===== src/rtl/xm_result_stage_if.sv =====
// Execute-to-memory result handshake bundle: upstream entry, flush, downstream entry.
// master drives entries in and consumes them out; slave is the result stage.
interface xm_result_stage_if #(
    parameter int WIDTH    = 32,
    parameter int REG_ADDR = 5
);
    logic                flush;
    logic                in_valid;
    logic                in_ready;
    logic [WIDTH-1:0]    data_result;
    logic [REG_ADDR-1:0] in_rd;
    logic                in_wren;
    logic [1:0]          in_exc_code;
    logic                out_valid;
    logic                out_ready;
    logic [WIDTH-1:0]    out_result;
    logic [REG_ADDR-1:0] out_rd;
    logic                out_wren;
    logic                out_exception;

    modport master (
        output flush, in_valid, data_result, in_rd, in_wren, in_exc_code, out_ready,
        input  in_ready, out_valid, out_result, out_rd, out_wren, out_exception
    );

    modport slave (
        input  flush, in_valid, data_result, in_rd, in_wren, in_exc_code, out_ready,
        output in_ready, out_valid, out_result, out_rd, out_wren, out_exception
    );
endinterface


===== src/rtl/xm_result_stage.sv =====
// Purpose: EX->MEM result register; overflow codes are rewritten into an rstatus write.
// Latency: 1 cycle. Backpressure: XM_SKID_EN gives a 2-deep skid with registered in_ready,
// otherwise 1 entry with in_ready = !out_valid | out_ready.
module xm_result_stage #(
    parameter int WIDTH    = 32,
    parameter int REG_ADDR = 5,
    parameter int RSTATUS  = 30
) (
    input logic           clock,
    input logic           reset,
    xm_result_stage_if.slave bus
);

    typedef struct packed {
        logic [WIDTH-1:0]    result;
        logic [REG_ADDR-1:0] rd;
        logic                wren;
        logic                exception;
    } entry_t;

    typedef enum logic [1:0] {EMPTY, ONE, TWO} state_t;

    state_t state_q, state_nxt;
    entry_t in_entry, main_q;
    logic   accept, pop, in_ready_int, main_ld_in;

    // Any overflow code replaces the entry with an rstatus write, even when wren was 0.
    always_comb begin
        in_entry = '{result: bus.data_result, rd: bus.in_rd, wren: bus.in_wren, exception: 1'b0};
        if (bus.in_exc_code != 2'b00) begin
            in_entry.result    = {{(WIDTH-2){1'b0}}, bus.in_exc_code};
            in_entry.rd        = REG_ADDR'(RSTATUS);
            in_entry.wren      = 1'b1;
            in_entry.exception = 1'b1;
        end
    end

    assign pop    = (state_q != EMPTY) & bus.out_ready;
    assign accept = bus.in_valid & in_ready_int;

    always_ff @(posedge clock or negedge reset) begin
        if (!reset) state_q <= EMPTY;
        else        state_q <= state_nxt;
    end

    always_comb begin
        state_nxt = state_q;
        if (bus.flush) begin
            state_nxt = EMPTY;
        end else begin
            case (state_q)
                EMPTY:   if (accept) state_nxt = ONE;
`ifdef XM_SKID_EN
                ONE: begin
                    if (accept && !pop)      state_nxt = TWO;
                    else if (pop && !accept) state_nxt = EMPTY;
                end
                TWO:     if (pop) state_nxt = ONE;
`else
                ONE:     if (pop && !accept) state_nxt = EMPTY;
`endif
                default: state_nxt = EMPTY;
            endcase
        end
    end

`ifdef XM_SKID_EN
    entry_t skid_q;
    logic   main_ld_skid, skid_ld, in_ready_q;

    always_comb begin
        main_ld_in   = 1'b0;
        main_ld_skid = 1'b0;
        skid_ld      = 1'b0;
        if (!bus.flush) begin
            case (state_q)
                EMPTY:   main_ld_in = accept;
                ONE: begin
                    main_ld_in = accept & pop;
                    skid_ld    = accept & ~pop;
                end
                TWO:     main_ld_skid = pop;
                default: ;
            endcase
        end
    end

    always_ff @(posedge clock or negedge reset) begin
        if (!reset)       skid_q <= '0;
        else if (skid_ld) skid_q <= in_entry;
    end

    always_ff @(posedge clock or negedge reset) begin
        if (!reset) main_q <= '0;
        else if (main_ld_in)   main_q <= in_entry;
        else if (main_ld_skid) main_q <= skid_q;
    end

    // Registered so that in_ready has no path from out_ready.
    always_ff @(posedge clock or negedge reset) begin
        if (!reset) in_ready_q <= 1'b1;
        else        in_ready_q <= (state_nxt != TWO);
    end

    assign in_ready_int = in_ready_q;
`else
    always_comb begin
        main_ld_in = 1'b0;
        if (!bus.flush) main_ld_in = accept;
    end

    always_ff @(posedge clock or negedge reset) begin
        if (!reset)          main_q <= '0;
        else if (main_ld_in) main_q <= in_entry;
    end

    assign in_ready_int = (state_q == EMPTY) | bus.out_ready;
`endif

    assign bus.in_ready      = in_ready_int;
    assign bus.out_valid     = (state_q != EMPTY);
    assign bus.out_result    = bus.out_valid ? main_q.result : '0;
    assign bus.out_rd        = bus.out_valid ? main_q.rd     : '0;
    assign bus.out_wren      = bus.out_valid & main_q.wren;
    assign bus.out_exception = bus.out_valid & main_q.exception;

endmodule


===== src/flat_wrapper.sv =====
// flat-port wrapper written by rule: the top's interface ports become plain ports
module xm_result_stage_flat 
#(
    parameter int WIDTH    = 32,
    parameter int REG_ADDR = 5,
    parameter int RSTATUS  = 30
)
  (clock, reset, bus_flush, bus_in_valid, bus_data_result, bus_in_rd, bus_in_wren, bus_in_exc_code, bus_out_ready, bus_in_ready, bus_out_valid, bus_out_result, bus_out_rd, bus_out_wren, bus_out_exception);
  xm_result_stage_if #(.WIDTH(WIDTH), .REG_ADDR(REG_ADDR)) bus_i ();
  input logic clock;
  input logic reset;
  input wire logic [$bits(bus_i.flush)-1:0] bus_flush;
  input wire logic [$bits(bus_i.in_valid)-1:0] bus_in_valid;
  input wire logic [$bits(bus_i.data_result)-1:0] bus_data_result;
  input wire logic [$bits(bus_i.in_rd)-1:0] bus_in_rd;
  input wire logic [$bits(bus_i.in_wren)-1:0] bus_in_wren;
  input wire logic [$bits(bus_i.in_exc_code)-1:0] bus_in_exc_code;
  input wire logic [$bits(bus_i.out_ready)-1:0] bus_out_ready;
  output wire logic [$bits(bus_i.in_ready)-1:0] bus_in_ready;
  output wire logic [$bits(bus_i.out_valid)-1:0] bus_out_valid;
  output wire logic [$bits(bus_i.out_result)-1:0] bus_out_result;
  output wire logic [$bits(bus_i.out_rd)-1:0] bus_out_rd;
  output wire logic [$bits(bus_i.out_wren)-1:0] bus_out_wren;
  output wire logic [$bits(bus_i.out_exception)-1:0] bus_out_exception;
  assign bus_i.flush = bus_flush;
  assign bus_i.in_valid = bus_in_valid;
  assign bus_i.data_result = bus_data_result;
  assign bus_i.in_rd = bus_in_rd;
  assign bus_i.in_wren = bus_in_wren;
  assign bus_i.in_exc_code = bus_in_exc_code;
  assign bus_i.out_ready = bus_out_ready;
  assign bus_in_ready = bus_i.in_ready;
  assign bus_out_valid = bus_i.out_valid;
  assign bus_out_result = bus_i.out_result;
  assign bus_out_rd = bus_i.out_rd;
  assign bus_out_wren = bus_i.out_wren;
  assign bus_out_exception = bus_i.out_exception;
  xm_result_stage #(.WIDTH(WIDTH), .REG_ADDR(REG_ADDR), .RSTATUS(RSTATUS)) u_core (.clock(clock), .reset(reset), .bus(bus_i));
endmodule

===== config.mk =====
export PLATFORM = asap7
export DESIGN_NAME = xm_result_stage_flat
export DESIGN_NICKNAME = d
export VERILOG_FILES = /design/src/rtl/xm_result_stage_if.sv /design/src/rtl/xm_result_stage.sv /design/src/flat_wrapper.sv
export SDC_FILE = /design/constraint.sdc
export NUM_CORES = 1
export LEC_CHECK = 0
export BUFFER_PORTS_ARGS = -buffer_cell BUFx3_ASAP7_75t_R
export CAP_MARGIN = 0
export CORE_ASPECT_RATIO = 1.75
export CORE_UTILIZATION = 35
export CORNER = BC
export DETAILED_ROUTE_END_ITERATION = 8
export HOLD_SLACK_MARGIN = 8.0
export SETUP_SLACK_MARGIN = 10.0
export SLEW_MARGIN = 10
export SYNTH_ARGS = -nofsm -noshare
export SYNTH_HDL_FRONTEND = slang
export SYNTH_SLANG_ARGS = --single-unit

===== constraint.sdc =====
# times in ps, capacitances in fF
create_clock -name clock -period 210 [get_ports clock]
set_clock_uncertainty 5 [all_clocks]
set_input_delay 0 -clock clock [delete_from_list [all_inputs] [get_ports clock]]
set_output_delay 0 -clock clock [all_outputs]
set_load 1 [all_outputs]

Yosys cells after proc, flatten, opt, wreduce, memory -nomap -nowiden
Index checks and enable logic that the tools add are counted.
{"block": "totals", "input_bits": 45, "ff_bits": 41, "output_inout_bits": 41, "word_cells": 27}
{"block": "classes", "mux": 8, "eq_ne": 3, "n_reduce_logical": 6, "n_bitwise": 5}
{"operator": "2-to-1 mux 39 bit", "n": 1}
{"operator": "2-to-1 mux 32 bit", "n": 1}
{"operator": "2-to-1 mux 2 bit", "n": 3}
{"operator": "!= test 3 x 2 -> 1 bit (second input constant)", "n": 2}
{"operator": "2-to-1 mux 5 bit", "n": 1}
{"operator": "bitwise AND 1 bit", "n": 4}
{"operator": "case mux 2 bit (2 select lines)", "n": 1}
{"operator": "nonzero test 2 bit", "n": 2}
{"operator": "equality test 2 x 1 -> 1 bit (second input constant)", "n": 1}
{"operator": "zero test 2 bit", "n": 1}
{"operator": "AND reduction 2 bit", "n": 1}
{"operator": "logical AND 1 bit", "n": 1}
{"operator": "zero test 1 bit", "n": 1}
{"operator": "2-to-1 mux 1 bit", "n": 1}
{"operator": "OR 1 bit", "n": 1}

Depth between registers and ports, before layout
Gate-level depths: netlist (run 1).
{"block": "depth", "ltp_word": 8, "ltp_mapped": 6, "depth_no_buf": 4}

Least setup slack after synthesis (run 1)
OpenSTA, ideal clock, no wires.
{"block": "synth_timing", "path_kind": "reg-to-reg", "start": "register u_core.state_q[0]", "end": "register u_core.main_q[13] (netlist name)", "required_time_ps": 190.3, "setup_slack_ps": 51.5, "path_stages_with_launch": 7, "arrival_time_ps": 138.8, "cell_sequence": "DFFASRHQNx1 -> BUFx4f -> NOR2x2 -> INVx1 -> BUFx2 -> AND5x1 -> AO21x1"}
{"block": "synth_between", "elab_chain_cells": 4}
{"element": "from (decl)", "line": "xm_result_stage.sv:23", "text": "state_t state_q, state_nxt;"}
{"element": "from (signal assigned)", "line": "xm_result_stage.sv:43", "text": "else state_q <= state_nxt;"}
{"element": "zero test 2 bit", "line": "xm_result_stage.sv:117", "text": "assign in_ready_int = (state_q == EMPTY) | bus.out_ready;"}
{"element": "OR 1 bit", "line": "xm_result_stage.sv:117"}
{"element": "bitwise AND 1 bit", "line": "xm_result_stage.sv:39", "text": "assign accept = bus.in_valid & in_ready_int;"}
{"element": "2-to-1 mux 1 bit", "line": "xm_result_stage.sv:109", "text": "if (!bus.flush) main_ld_in = accept;"}
{"element": "to (signal assigned)", "line": "xm_result_stage.sv:114", "text": "else if (main_ld_in) main_q <= in_entry;"}
{"element": "to (decl)", "line": "xm_result_stage.sv:24", "text": "entry_t in_entry, main_q;"}
Every way passes these cells.
A chain may end at the register's enable or synchronous reset.

Worst setup path in the final report (run 1)
{"block": "layout_timing", "start": "register u_core.state_q[0]", "end": "output port bus_out_result[22]"}
{"block": "layout_between", "elab_chain_cells": 2}
{"element": "nonzero test 2 bit", "line": "xm_result_stage.sv:121", "text": "assign bus.out_valid = (state_q != EMPTY);"}
{"element": "2-to-1 mux 32 bit", "line": "xm_result_stage.sv:122", "text": "assign bus.out_result = bus.out_valid ? main_q.result : '0;"}
{"element": "to (decl)", "line": "flat_wrapper.sv:21", "text": "output wire logic [$bits(bus_i.out_result)-1:0] bus_out_result;"}
Every way passes these cells.

==> impl_results.md, run 1 <==
- Run status: finished, final reports clean
- Post-synthesis compound-gate area fraction: 13.9%
- Tmin final: 193 ps
- WL M4: 57 um
- Largest net degree at the start of global routing: 42
- Area of the multi-input gates: 12.4 um^2
- Grt total ovfl: 0
- Power per Cell Area: 12000 mW/mm^2
- Post-synthesis simple-gate area fraction: 25.6%
- Ant diodes: 0
- ANT nets after route: 0
- Post-Synthesis Cells: 232
- Hold Crit Class: in -> reg
- M3 WL post-DR: 464 um
- # nets final: 529
- CP Class: reg -> out
- HP Start: bus_data_result[5]
- Worst rel slew slack: 57.1%
- Ys Warns: 1
- CP startpoint kind: flop
- Vias in the first global route: 3067
- Crit-path cells: BUFx4f, NOR2x1, BUFx3
- Max-Cap Viols: 0
- Die height: 14.5 um
- Core area: 88.5 um^2
- First-pass GRT wire length: 1.33 mm
- DP HPWL: 527 um
- IO Count: 86
- DRT M2 WL: 274 um
- Synth Area per Inst: 0.135 um^2
- Largest family of logic cells by synthesized area: simple AND/OR/NAND/NOR gates
- H-Tree Depth: 2
- Area delta synth->final: 68.4%
- Drt initial violations: 60
- Final Max Slew Viols: 0
- Hold Path Cell Cnt: 6
- FF-to-FF Start: u_core.state_q[0]
- DRC: 0
- Count of input and output buffers: 85
- Initial Util: 35.5%
- Critical Path AT: 188 ps
- CP max stage cell: DFFASRHQNx1
- All-Layer GR Usage: 7.79%
- FMAX: 5190 MHz
- Placer Congestion: 0.522
- Reg clk slew, reported paths: 19 ps
- Via/cell ratio: 5.37
- Fillers: 538
- Fin. Hold Viols: 0
- Number of buffers created by CTS: 5
- CP Data Required Time: 205 ps
- Drt wl/cell: 1.47 um
- TritonCTS clock tree: done
- Seq/Total Area, Yosys: 48.3%
- Post-synthesis xor/xnor area fraction: 0%
- Clock Sinks: 40
- Post-CTS Setup Bufs: 0
- Clk root buf: BUFx4
- Slowest cell delay on critical path: 51 ps
- Synth Cell Area: 31.4 um^2
- R2r setup slk: 18 ps
- Die W: 9.16 um
- CP max FO: 40
- Slew @ Worst Pin: 137 ps
- Fin worst setup slack: 17.4 ps
- Tcrit/Tclk final: 91.7%
- Reg2Reg Depth: 7
- R2R Path End: u_core.main_q[11]
- Synth unique cells: 16
- Placement Rows: 46
- Adder-Cell Fraction of Synth Area: 0%
- Layout cell share with drive strength beyond 1: 50.3%
- RSZ-0062 raised after global routing: no
- Peak VDD IR: 3.31 mV
- Setup TNS: 0 ps
- WHS Endpoint: u_core.main_q[12]
- Area taken by flip-flops and latches: 15.2 um^2
- Final setup fails: 0
- Worst skew pair latency: 43 ps
- Leakage power: 27.3 nW
- Max Root-Sink Buffers: 2
- Crit path capture type: output pin
- Via count: 3100
- Total Wirelength: 847 um
- TritonRoute pass-1 iters: 2
- Dpl ws: 45.4 ps
- Yosys reg bits: 40
- DIE AREA: 133 um^2
==> registers in the layout, summed over array words and instances (netlist names) <==
signal,count
u_core.main_q,39
u_core.state_q,1
==> how the worst max path moves through the flow <==
stage	endpoint	slack (ps)	start
floorplan	u_core.main_q[13]	51	u_core.state_q[0]
global placement	u_core.main_q[16]	47	u_core.state_q[0]
detailed placement	u_core.main_q[16]	45	u_core.state_q[0]
CTS	bus_out_result[24]	14	u_core.state_q[0]
global route	bus_out_rd[1]	13	u_core.state_q[0]
finish	bus_out_result[22]	17	u_core.state_q[0]
==> what timing repair did <==
item / CTS / global route
gates resized for setup: 1 / 1
hold buffers: 103 / 35
endpoints found under the setup margin: 12 / 8
cloned: 0 / 0
hold endpoints to repair: 80 / 10
==> per-stage QoR <==
| stage | std cells | util, % | cell area [um^2] | power, mW | hold slack [ps] |
|---|---|---|---|---|---|
| after floorplan | 271 | - | 33.1 | 0.347 | -21.9 |
| after global placement | 431 | 47.4 | 42.0 | 0.403 | 10.6 |
| after detailed placement | 431 | 47.4 | 42.0 | 0.404 | 8.41 |
| after CTS | 542 | 56.9 | 50.3 | 0.618 | -22.1 |
| after global routing | 577 | 59.7 | 52.9 | 0.657 | 8.13 |
| final | 577 | 59.7 | 52.9 | 0.636 | 8.70 |
==> worst max-delay path, delay by kind of cell, from the launching register on <==
kind / cells / cell delay (ps)
DFF: 1 / 51
buffers and inverters: 2 / 63
and+or+nand+nor: 1 / 22
==> placed cells by master (no fill, tap or decap) <==
master	n
INVx4	1
AOI21x1	6
AND5x1	36
BUFx8	1
DFFASRHQNx1	40
NOR2x1	40
OA21x2	3
OR3x1	1
BUFx4	5
AND4x1	1
BUFx3	91
BUFx2	139
AO21x1	33
AO31x2	2
BUFx4f	1
TIEHIx1	40
INVx1	44
NOR2x2	1
==> layer usage <==
layer	part of all wire (%)	GRT usage [%]	vias up
M7	0	0	-
M6	0	0	0
M5	5.9	4.02	0
M4	6.7	1.99	56
M3	55	17.7	187
M2	32	14.0	1610
M1	-	-	1247
==> power breakdown <==
part	internal, mW	leakage [nW]	switching (mW)
logic	0.109	22.3	0.0879
clock network	0.0875	0.641	0.0982
registers	0.233	4.37	0.0206
==> cells by family (layout without fill, tap and decap cells) <==
group / count (synthesis) / in the layout
AO/OA/AOI/OAI: 44 / 44
buffers and inverters: 68 / 282
flip-flops: 40 / 40
other: 1 / 40
AND/OR/NAND/NOR: 79 / 79
==> layout make-up <==
type                            count  share of cell area [%]
Clock buffer                        7                    1.43
Clock inverter                      1                   0.165
Inverter                           44                    3.64
Multi-Input combinational cell    123                    23.4
Sequential cell                    40                    28.7
Tap cell                           92                    5.07
Tie cell                           40                    3.31
Timing Repair Buffer              230                    34.3
==> synthesized netlist by cell type <==
library cell	n	area (um^2)
INVx1	44	1.92
DFFASRHQNx1	40	15.2
NOR2x1	40	3.50
AND5x1	36	4.20
AO21x1	33	2.89
BUFx2	20	1.46
AOI21x1	6	0.700
OA21x2	3	0.306
AO31x2	2	0.467
BUFx3	2	0.175
AND4x1	1	0.102
BUFx4f	1	0.117
BUFx6f	1	0.146
NOR2x2	1	0.146
OR3x1	1	0.0875
TIEHIx1	1	0.0437
No activity file was read; power rests on OpenSTA's default activity.
==> run 2, diff against run 1 <==
Settings changed: PLACE_DENSITY_LB_ADDON set to 0.08.
==> run 2 against run 1 <==
  * Register-to-register slack better by 9 ps
  * Global-route usage is 0.053 points higher
  * Die area stayed put
  * Setup slack better by 3.7 ps
==> impl_results.md, run 2 (same netlist as run 1, synthesis figures left out) <==
- Setup TNS: 0 ps (unchanged)
- Critical Path AT: 184 ps (was 188 ps)
- Commonest non-fill, non-tap cell in the layout: BUFx2 (unchanged)
- Vias in the first global route: 3063 (was 3067)
- DRC: 0 (unchanged)
- Final instance area: 52.8 um^2 (was 52.9 um^2)
- Run status: finished, final reports clean (unchanged)
- IO Count: 86 (unchanged)
- Area delta synth->final: 68.0% (was 68.4%)
- Clock Sinks: 40 (unchanged)
- R2r setup slk: 27 ps (was 18 ps)
- Die height: 14.5 um (unchanged)
- Via count: 3145 (was 3100)
- # nets final: 525 (was 529)
- DIE AREA: 133 um^2 (unchanged)
- Largest register FFs: 39 (unchanged)
- Worst skew pair latency: 41 ps (was 43 ps)
- CP Class: reg -> out (unchanged)
- Number of buffers created by CTS: 5 (unchanged)
- CP max FO: 40 (unchanged)
- Peak VDD IR: 3.67 mV (was 3.31 mV)
- Most frequent cells in the layout: BUFx2 (133), BUFx3 (90), INVx1 (43) (was BUFx2 (139), BUFx3 (91), INVx1 (44))
- Crit path capture type: output pin (unchanged)
- TritonCTS clock tree: done (unchanged)
- All-Layer GR Usage: 7.84% (was 7.79%)
- TritonRoute pass-1 iters: 2 (unchanged)
- Max Root-Sink Buffers: 2 (unchanged)
- Final Max Slew Viols: 0 (unchanged)
- H-Tree Depth: 2 (unchanged)
- Via/cell ratio: 5.50 (was 5.37)
- FF-to-FF Start: u_core.state_q[0] (unchanged)
- Leakage power: 27.5 nW (was 27.3 nW)
- Die W: 9.16 um (unchanged)
- Max-Cap Viols: 0 (unchanged)
- Placer Congestion: 0.517 (was 0.522)
- Final setup fails: 0 (unchanged)
- Fin. Hold Viols: 0 (unchanged)
- Drt wl/cell: 1.51 um (was 1.47 um)
- Tmin final: 189 ps (was 193 ps)
- CP startpoint kind: flop (unchanged)
- Largest register by flop count: u_core.main_q (unchanged)
- Area taken by flip-flops and latches: 15.2 um^2 (unchanged)
- First-pass GRT wire length: 1.35 mm (was 1.33 mm)
- Placed Cells incl. Taps: 433 (was 431)
- Reg2Reg Depth: 6 (was 7)
- Slew @ Worst Pin: 134 ps (was 137 ps)
- Total Wirelength: 862 um (was 847 um)
- Crit-path cells: BUFx4f, NOR2x1, BUFx3 (unchanged)
- Top Registers: u_core.main_q (39), u_core.state_q (1) (unchanged)
- Initial Util: 35.5% (unchanged)
- Reg clk slew, reported paths: 17 ps (was 19 ps)
- Power per Cell Area: 12100 mW/mm^2 (was 12000 mW/mm^2)
- Area of the multi-input gates: 12.4 um^2 (unchanged)
- Grt total ovfl: 0 (unchanged)
- RSZ-0062 raised after global routing: no (unchanged)
- Non-Filler Instances: 572 (was 577)
- Layout cell share with drive strength beyond 1: 50.0% (was 50.3%)
- Placed Area: 42.3 um^2 (was 42.0 um^2)
- Drt initial violations: 40 (was 60)
- Placement Rows: 46 (unchanged)
- FMAX: 5290 MHz (was 5190 MHz)
- Ant diodes: 0 (unchanged)
- Tcrit/Tclk final: 89.9% (was 91.7%)
- Count of input and output buffers: 85 (unchanged)
- Hold Crit Class: in -> async (was in -> reg)
- ANT nets after route: 0 (unchanged)
- Fillers: 560 (was 538)
- Clk root buf: BUFx4 (unchanged)
- CP max stage cell: DFFASRHQNx1 (unchanged)
- Slowest cell delay on critical path: 51 ps (about the same)
- Worst rel slew slack: 58.1% (was 57.1%)
- R2R Path End: u_core.main_q[34] (was u_core.main_q[11])
- CP Data Required Time: 205 ps (about the same)
- DP HPWL: 537 um (was 527 um)
- Tot Pwr: 0.637 mW (was 0.636 mW)
- Core area: 88.5 um^2 (unchanged)
- Largest net degree at the start of global routing: 41 (was 42)
run 2: worst max-delay path by stage:
| stage | from | depth (start not counted) | endpoint |
|---|---|---|---|
| after detailed placement | u_core.state_q[0] | 5 | u_core.main_q[35] |
| after CTS | u_core.state_q[0] | 3 | bus_out_result[23] |
| after global placement | u_core.state_q[0] | 5 | u_core.main_q[10] |
| after global routing | u_core.state_q[0] | 3 | bus_out_result[23] |
| final | u_core.state_q[0] | 3 | bus_out_result[28] |
| after floorplan | u_core.state_q[0] | 6 | u_core.main_q[13] |
run 2: critical path: cells and delay by family (launching register included):
family	cells	cell delay, ps
flops	1	51
buf+inv	2	64
simple gates	1	19
run 2: power breakdown:
group	switching [mW]	total (mW)	internal, mW
Clock	0.0916	0.187	0.0953
Combinational	0.0883	0.197	0.109
Sequential	0.0203	0.253	0.233
Total	0.200	0.637	0.437
run 2: layer usage:
layer / routed length, um / vias up / global-route usage, %
M7: 0 / - / 0
M6: 0 / 0 / 0
M5: 49 / 0 / 3.46
M4: 56 / 57 / 2.23
M3: 481 / 186 / 18.1
M2: 275 / 1664 / 14.0
M1: - / 1238 / -
run 2: cell type report:
| class | instances | area share [%] |
|---|---|---|
| Timing Repair Buffer | 226 | 34.2 |
| Multi-Input combinational cell | 123 | 23.5 |
| Tap cell | 92 | 5.08 |
| Inverter | 44 | 3.67 |
| Tie cell | 40 | 3.31 |
| Clock buffer | 7 | 1.55 |
| Sequential cell | 40 | 28.7 |
run 2: timing repair:
action	in CTS	in global routing
gates resized for setup	1	2
hold endpoints to repair	80	29
hold buffers	104	28
setup buffers	0	0
endpoints found under the setup margin	3	26
run 2: through the flow:
stage / worst slack, ps / util [%] / hold slack, ps
after global placement: 34.4 / 47.8 / 10.6
after global routing: 14.3 / 59.6 / 9.92
final: 21.1 / 59.6 / 8.73
after CTS: 15.0 / 57.3 / -23.7
after detailed placement: 30.5 / 47.8 / 9.71
after floorplan: 51.5 / - / -21.9
==> run 3, diff against run 2 <==
==> constraint.sdc (replaced) <==
# times in ps, capacitances in fF
create_clock -name clock -period 210 [get_ports clock]
set_clock_uncertainty 5 [all_clocks]
set_input_delay 42 -clock clock [delete_from_list [all_inputs] [get_ports clock]]
set_output_delay 42 -clock clock [all_outputs]
set_load 1 [all_outputs]
==> run 3 against run 2 <==
  * Register-to-register slack got worse by 5 ps
  * Sequential power barely moved
  * Maximum frequency fell by 4.8%
  * Global-route usage fell by 0.18 points
  * Critical path type unchanged
==> impl_results.md, run 3 (same netlist as run 1, synthesis figures left out) <==
- Peak VDD IR: 3.63 mV (was 3.67 mV)
- Drt initial violations: 38 (was 40)
- Drt wl/cell: 1.84 um (was 1.51 um)
- CP max FO: 5 (was 40)
- Via count: 2633 (was 3145)
- Final Max Slew Viols: 0 (unchanged)
- Max Root-Sink Buffers: 2 (unchanged)
- DIE AREA: 133 um^2 (unchanged)
- CP Data Required Time: 163 ps (was 205 ps)
- Die W: 9.16 um (unchanged)
- Non-Filler Instances: 451 (was 572)
- Die height: 14.5 um (unchanged)
- Count of input and output buffers: 85 (unchanged)
- Placer Congestion: 0.512 (was 0.517)
- Tcrit/Tclk final: 94.5% (was 89.9%)
- Seq pwr share: 41.4% (was 39.8%)
- Clock Sinks: 40 (unchanged)
- Clock share of power: 32.3% (was 29.3%)
- Fin. Hold Viols: 0 (unchanged)
- TritonRoute pass-1 iters: 3 (was 2)
- ANT nets after route: 0 (unchanged)
- Run status: finished, final reports clean (unchanged)
- IO Count: 86 (unchanged)
- FMAX: 5040 MHz (was 5290 MHz)
- Initial Util: 35.5% (unchanged)
- All-Layer GR Usage: 7.66% (was 7.84%)
- Layout cell share with drive strength beyond 1: 35.7% (was 50.0%)
- Tmin final: 198 ps (was 189 ps)
- Total Wirelength: 829 um (was 862 um)
- Crit path capture type: output pin (unchanged)
- Setup TNS: 0 ps (unchanged)
- Largest net degree at the start of global routing: 41 (unchanged)
- Switch Pwr: 0.199 mW (was 0.200 mW)
- Internal: 0.416 mW (was 0.437 mW)
- DRC: 0 (unchanged)
- Largest register by flop count: u_core.main_q (unchanged)
- Power per Cell Area: 13600 mW/mm^2 (was 12100 mW/mm^2)
- H-Tree Depth: 2 (unchanged)
- Worst skew pair latency: 42 ps (was 41 ps)
- Top Registers: u_core.main_q (39), u_core.state_q (1) (unchanged)
- TritonCTS clock tree: done (unchanged)
- Number of buffers created by CTS: 5 (unchanged)
- CP startpoint kind: flop (unchanged)
- Max-Cap Viols: 0 (unchanged)
- Placed Cells incl. Taps: 434 (was 433)
- Final instance area: 45.1 um^2 (was 52.8 um^2)
- Reg clk slew, reported paths: 18 ps (was 17 ps)
- Gate power share: 26.2% (was 30.9%)
- Largest register FFs: 39 (unchanged)
- Leakage power: 22.7 nW (was 27.5 nW)
- Via/cell ratio: 5.84 (was 5.50)
- Grt total ovfl: 0 (unchanged)
- Core area: 88.5 um^2 (unchanged)
- Clk root buf: BUFx4 (unchanged)
- RSZ-0062 raised after global routing: yes (was no)
- Commonest non-fill, non-tap cell in the layout: BUFx3 (was BUFx2)
- Critical Path AT: 151 ps (was 184 ps)
- CP Class: reg -> out (unchanged)
- Vias in the first global route: 2641 (was 3063)
- Fillers: 511 (was 560)
- Most frequent cells in the layout: BUFx3 (93), INVx1 (43), DFFASRHQNx1 (40), TIEHIx1 (40), AND5x1 (36) (was BUFx2 (133), BUFx3 (90), INVx1 (43))
- Final setup fails: 0 (unchanged)
- First-pass GRT wire length: 1.28 mm (was 1.35 mm)
- Hold Crit Class: in -> async (unchanged)
- Placed Area: 42.4 um^2 (was 42.3 um^2)
- # nets final: 403 (was 525)
- Ant diodes: 0 (unchanged)
- Slew @ Worst Pin: 100 ps (was 134 ps)
- Area delta synth->final: 43.7% (was 68.0%)
- DP HPWL: 565 um (was 537 um)
- Sw Share: 32.4% (was 31.4%)
- Worst rel slew slack: 68.6% (was 58.1%)
- Placement Rows: 46 (unchanged)
run 3: area by class of cell:
cell class / instances / area [um^2] / share of cell area, %
Sequential cell: 40 / 15.2 / 33.6
Multi-Input combinational cell: 123 / 12.9 / 28.6
Timing Repair Buffer: 104 / 9.75 / 21.6
Tap cell: 92 / 2.68 / 5.94
Inverter: 44 / 1.94 / 4.30
Tie cell: 40 / 1.75 / 3.88
Clock buffer: 7 / 0.860 / 1.91
Clock inverter: 1 / 0.0729 / 0.161
run 3: metal layers:
metal | GRT usage [%] | part of all wire, % | wire, um
M2 | 14.5 | 34 | 282
M3 | 16.5 | 52 | 435
M4 | 2.29 | 6.3 | 52
M5 | 4.05 | 7.0 | 58
M6 | 0 | 0 | 0
M7 | 0 | 0 | 0
run 3: final timing paths:
path | slack, ps | cells after the start | start | end
max in group asynchronous | 159 | 2 | reset | u_core.main_q[34]
min in group clock | 15 | 3 | bus_out_ready | u_core.state_q[0]
min reg2reg | 35 | 1 | u_core.main_q[5] | u_core.main_q[5]
max reg2reg | 22 | 7 | u_core.state_q[0] | u_core.main_q[34]
min | 14 | 2 | reset | u_core.main_q[14]
max | 12 | 5 | u_core.state_q[0] | bus_in_ready
run 3: stage by stage:
| step | total power, mW | hold slack, ps | worst slack (ps) | utilization, % |
|---|---|---|---|---|
| after global routing | 0.637 | 12.7 | 4.58 | 51.0 |
| after global placement | 0.407 | 35.0 | 43.1 | 47.9 |
| after floorplan | 0.347 | 20.1 | 51.5 | - |
| after detailed placement | 0.407 | 35.1 | 41.5 | 47.9 |
| after CTS | 0.610 | 15.3 | 5.06 | 49.6 |
| final | 0.616 | 14.5 | 11.5 | 51.0 |
run 3: what timing repair did:
| item | CTS | global route |
|---|---|---|
| endpoints found under the setup margin | 41 | 41 |
| pin swaps | 1 | 4 |
| hold buffers | 1 | 0 |
| endpoints found under the hold margin | 6 | 0 |
| setup buffers | 1 | 4 |
| gates resized for setup | 8 | 15 |
| cloned | 2 | 1 |
run 3: critical path, stage by stage (launching register included):
cell and delay, ps:
DFFASRHQNx1 44, BUFx6f 19, NOR2x2 12, INVx2 8, BUFx6f 13, BUFx3 12
run 3: power groups by stage:
| stage | combinational (mW) | clock (mW) | sequential, mW |
|---|---|---|---|
| 2_1_floorplan | 0.0911 | 0 | 0.256 |
| 3_3_place_gp | 0.148 | 0 | 0.259 |
| 3_5_place_dp | 0.148 | 0 | 0.259 |
| 4_1_cts | 0.154 | 0.203 | 0.253 |
| 5_1_grt | 0.170 | 0.211 | 0.257 |
| 6_report | 0.162 | 0.199 | 0.255 |
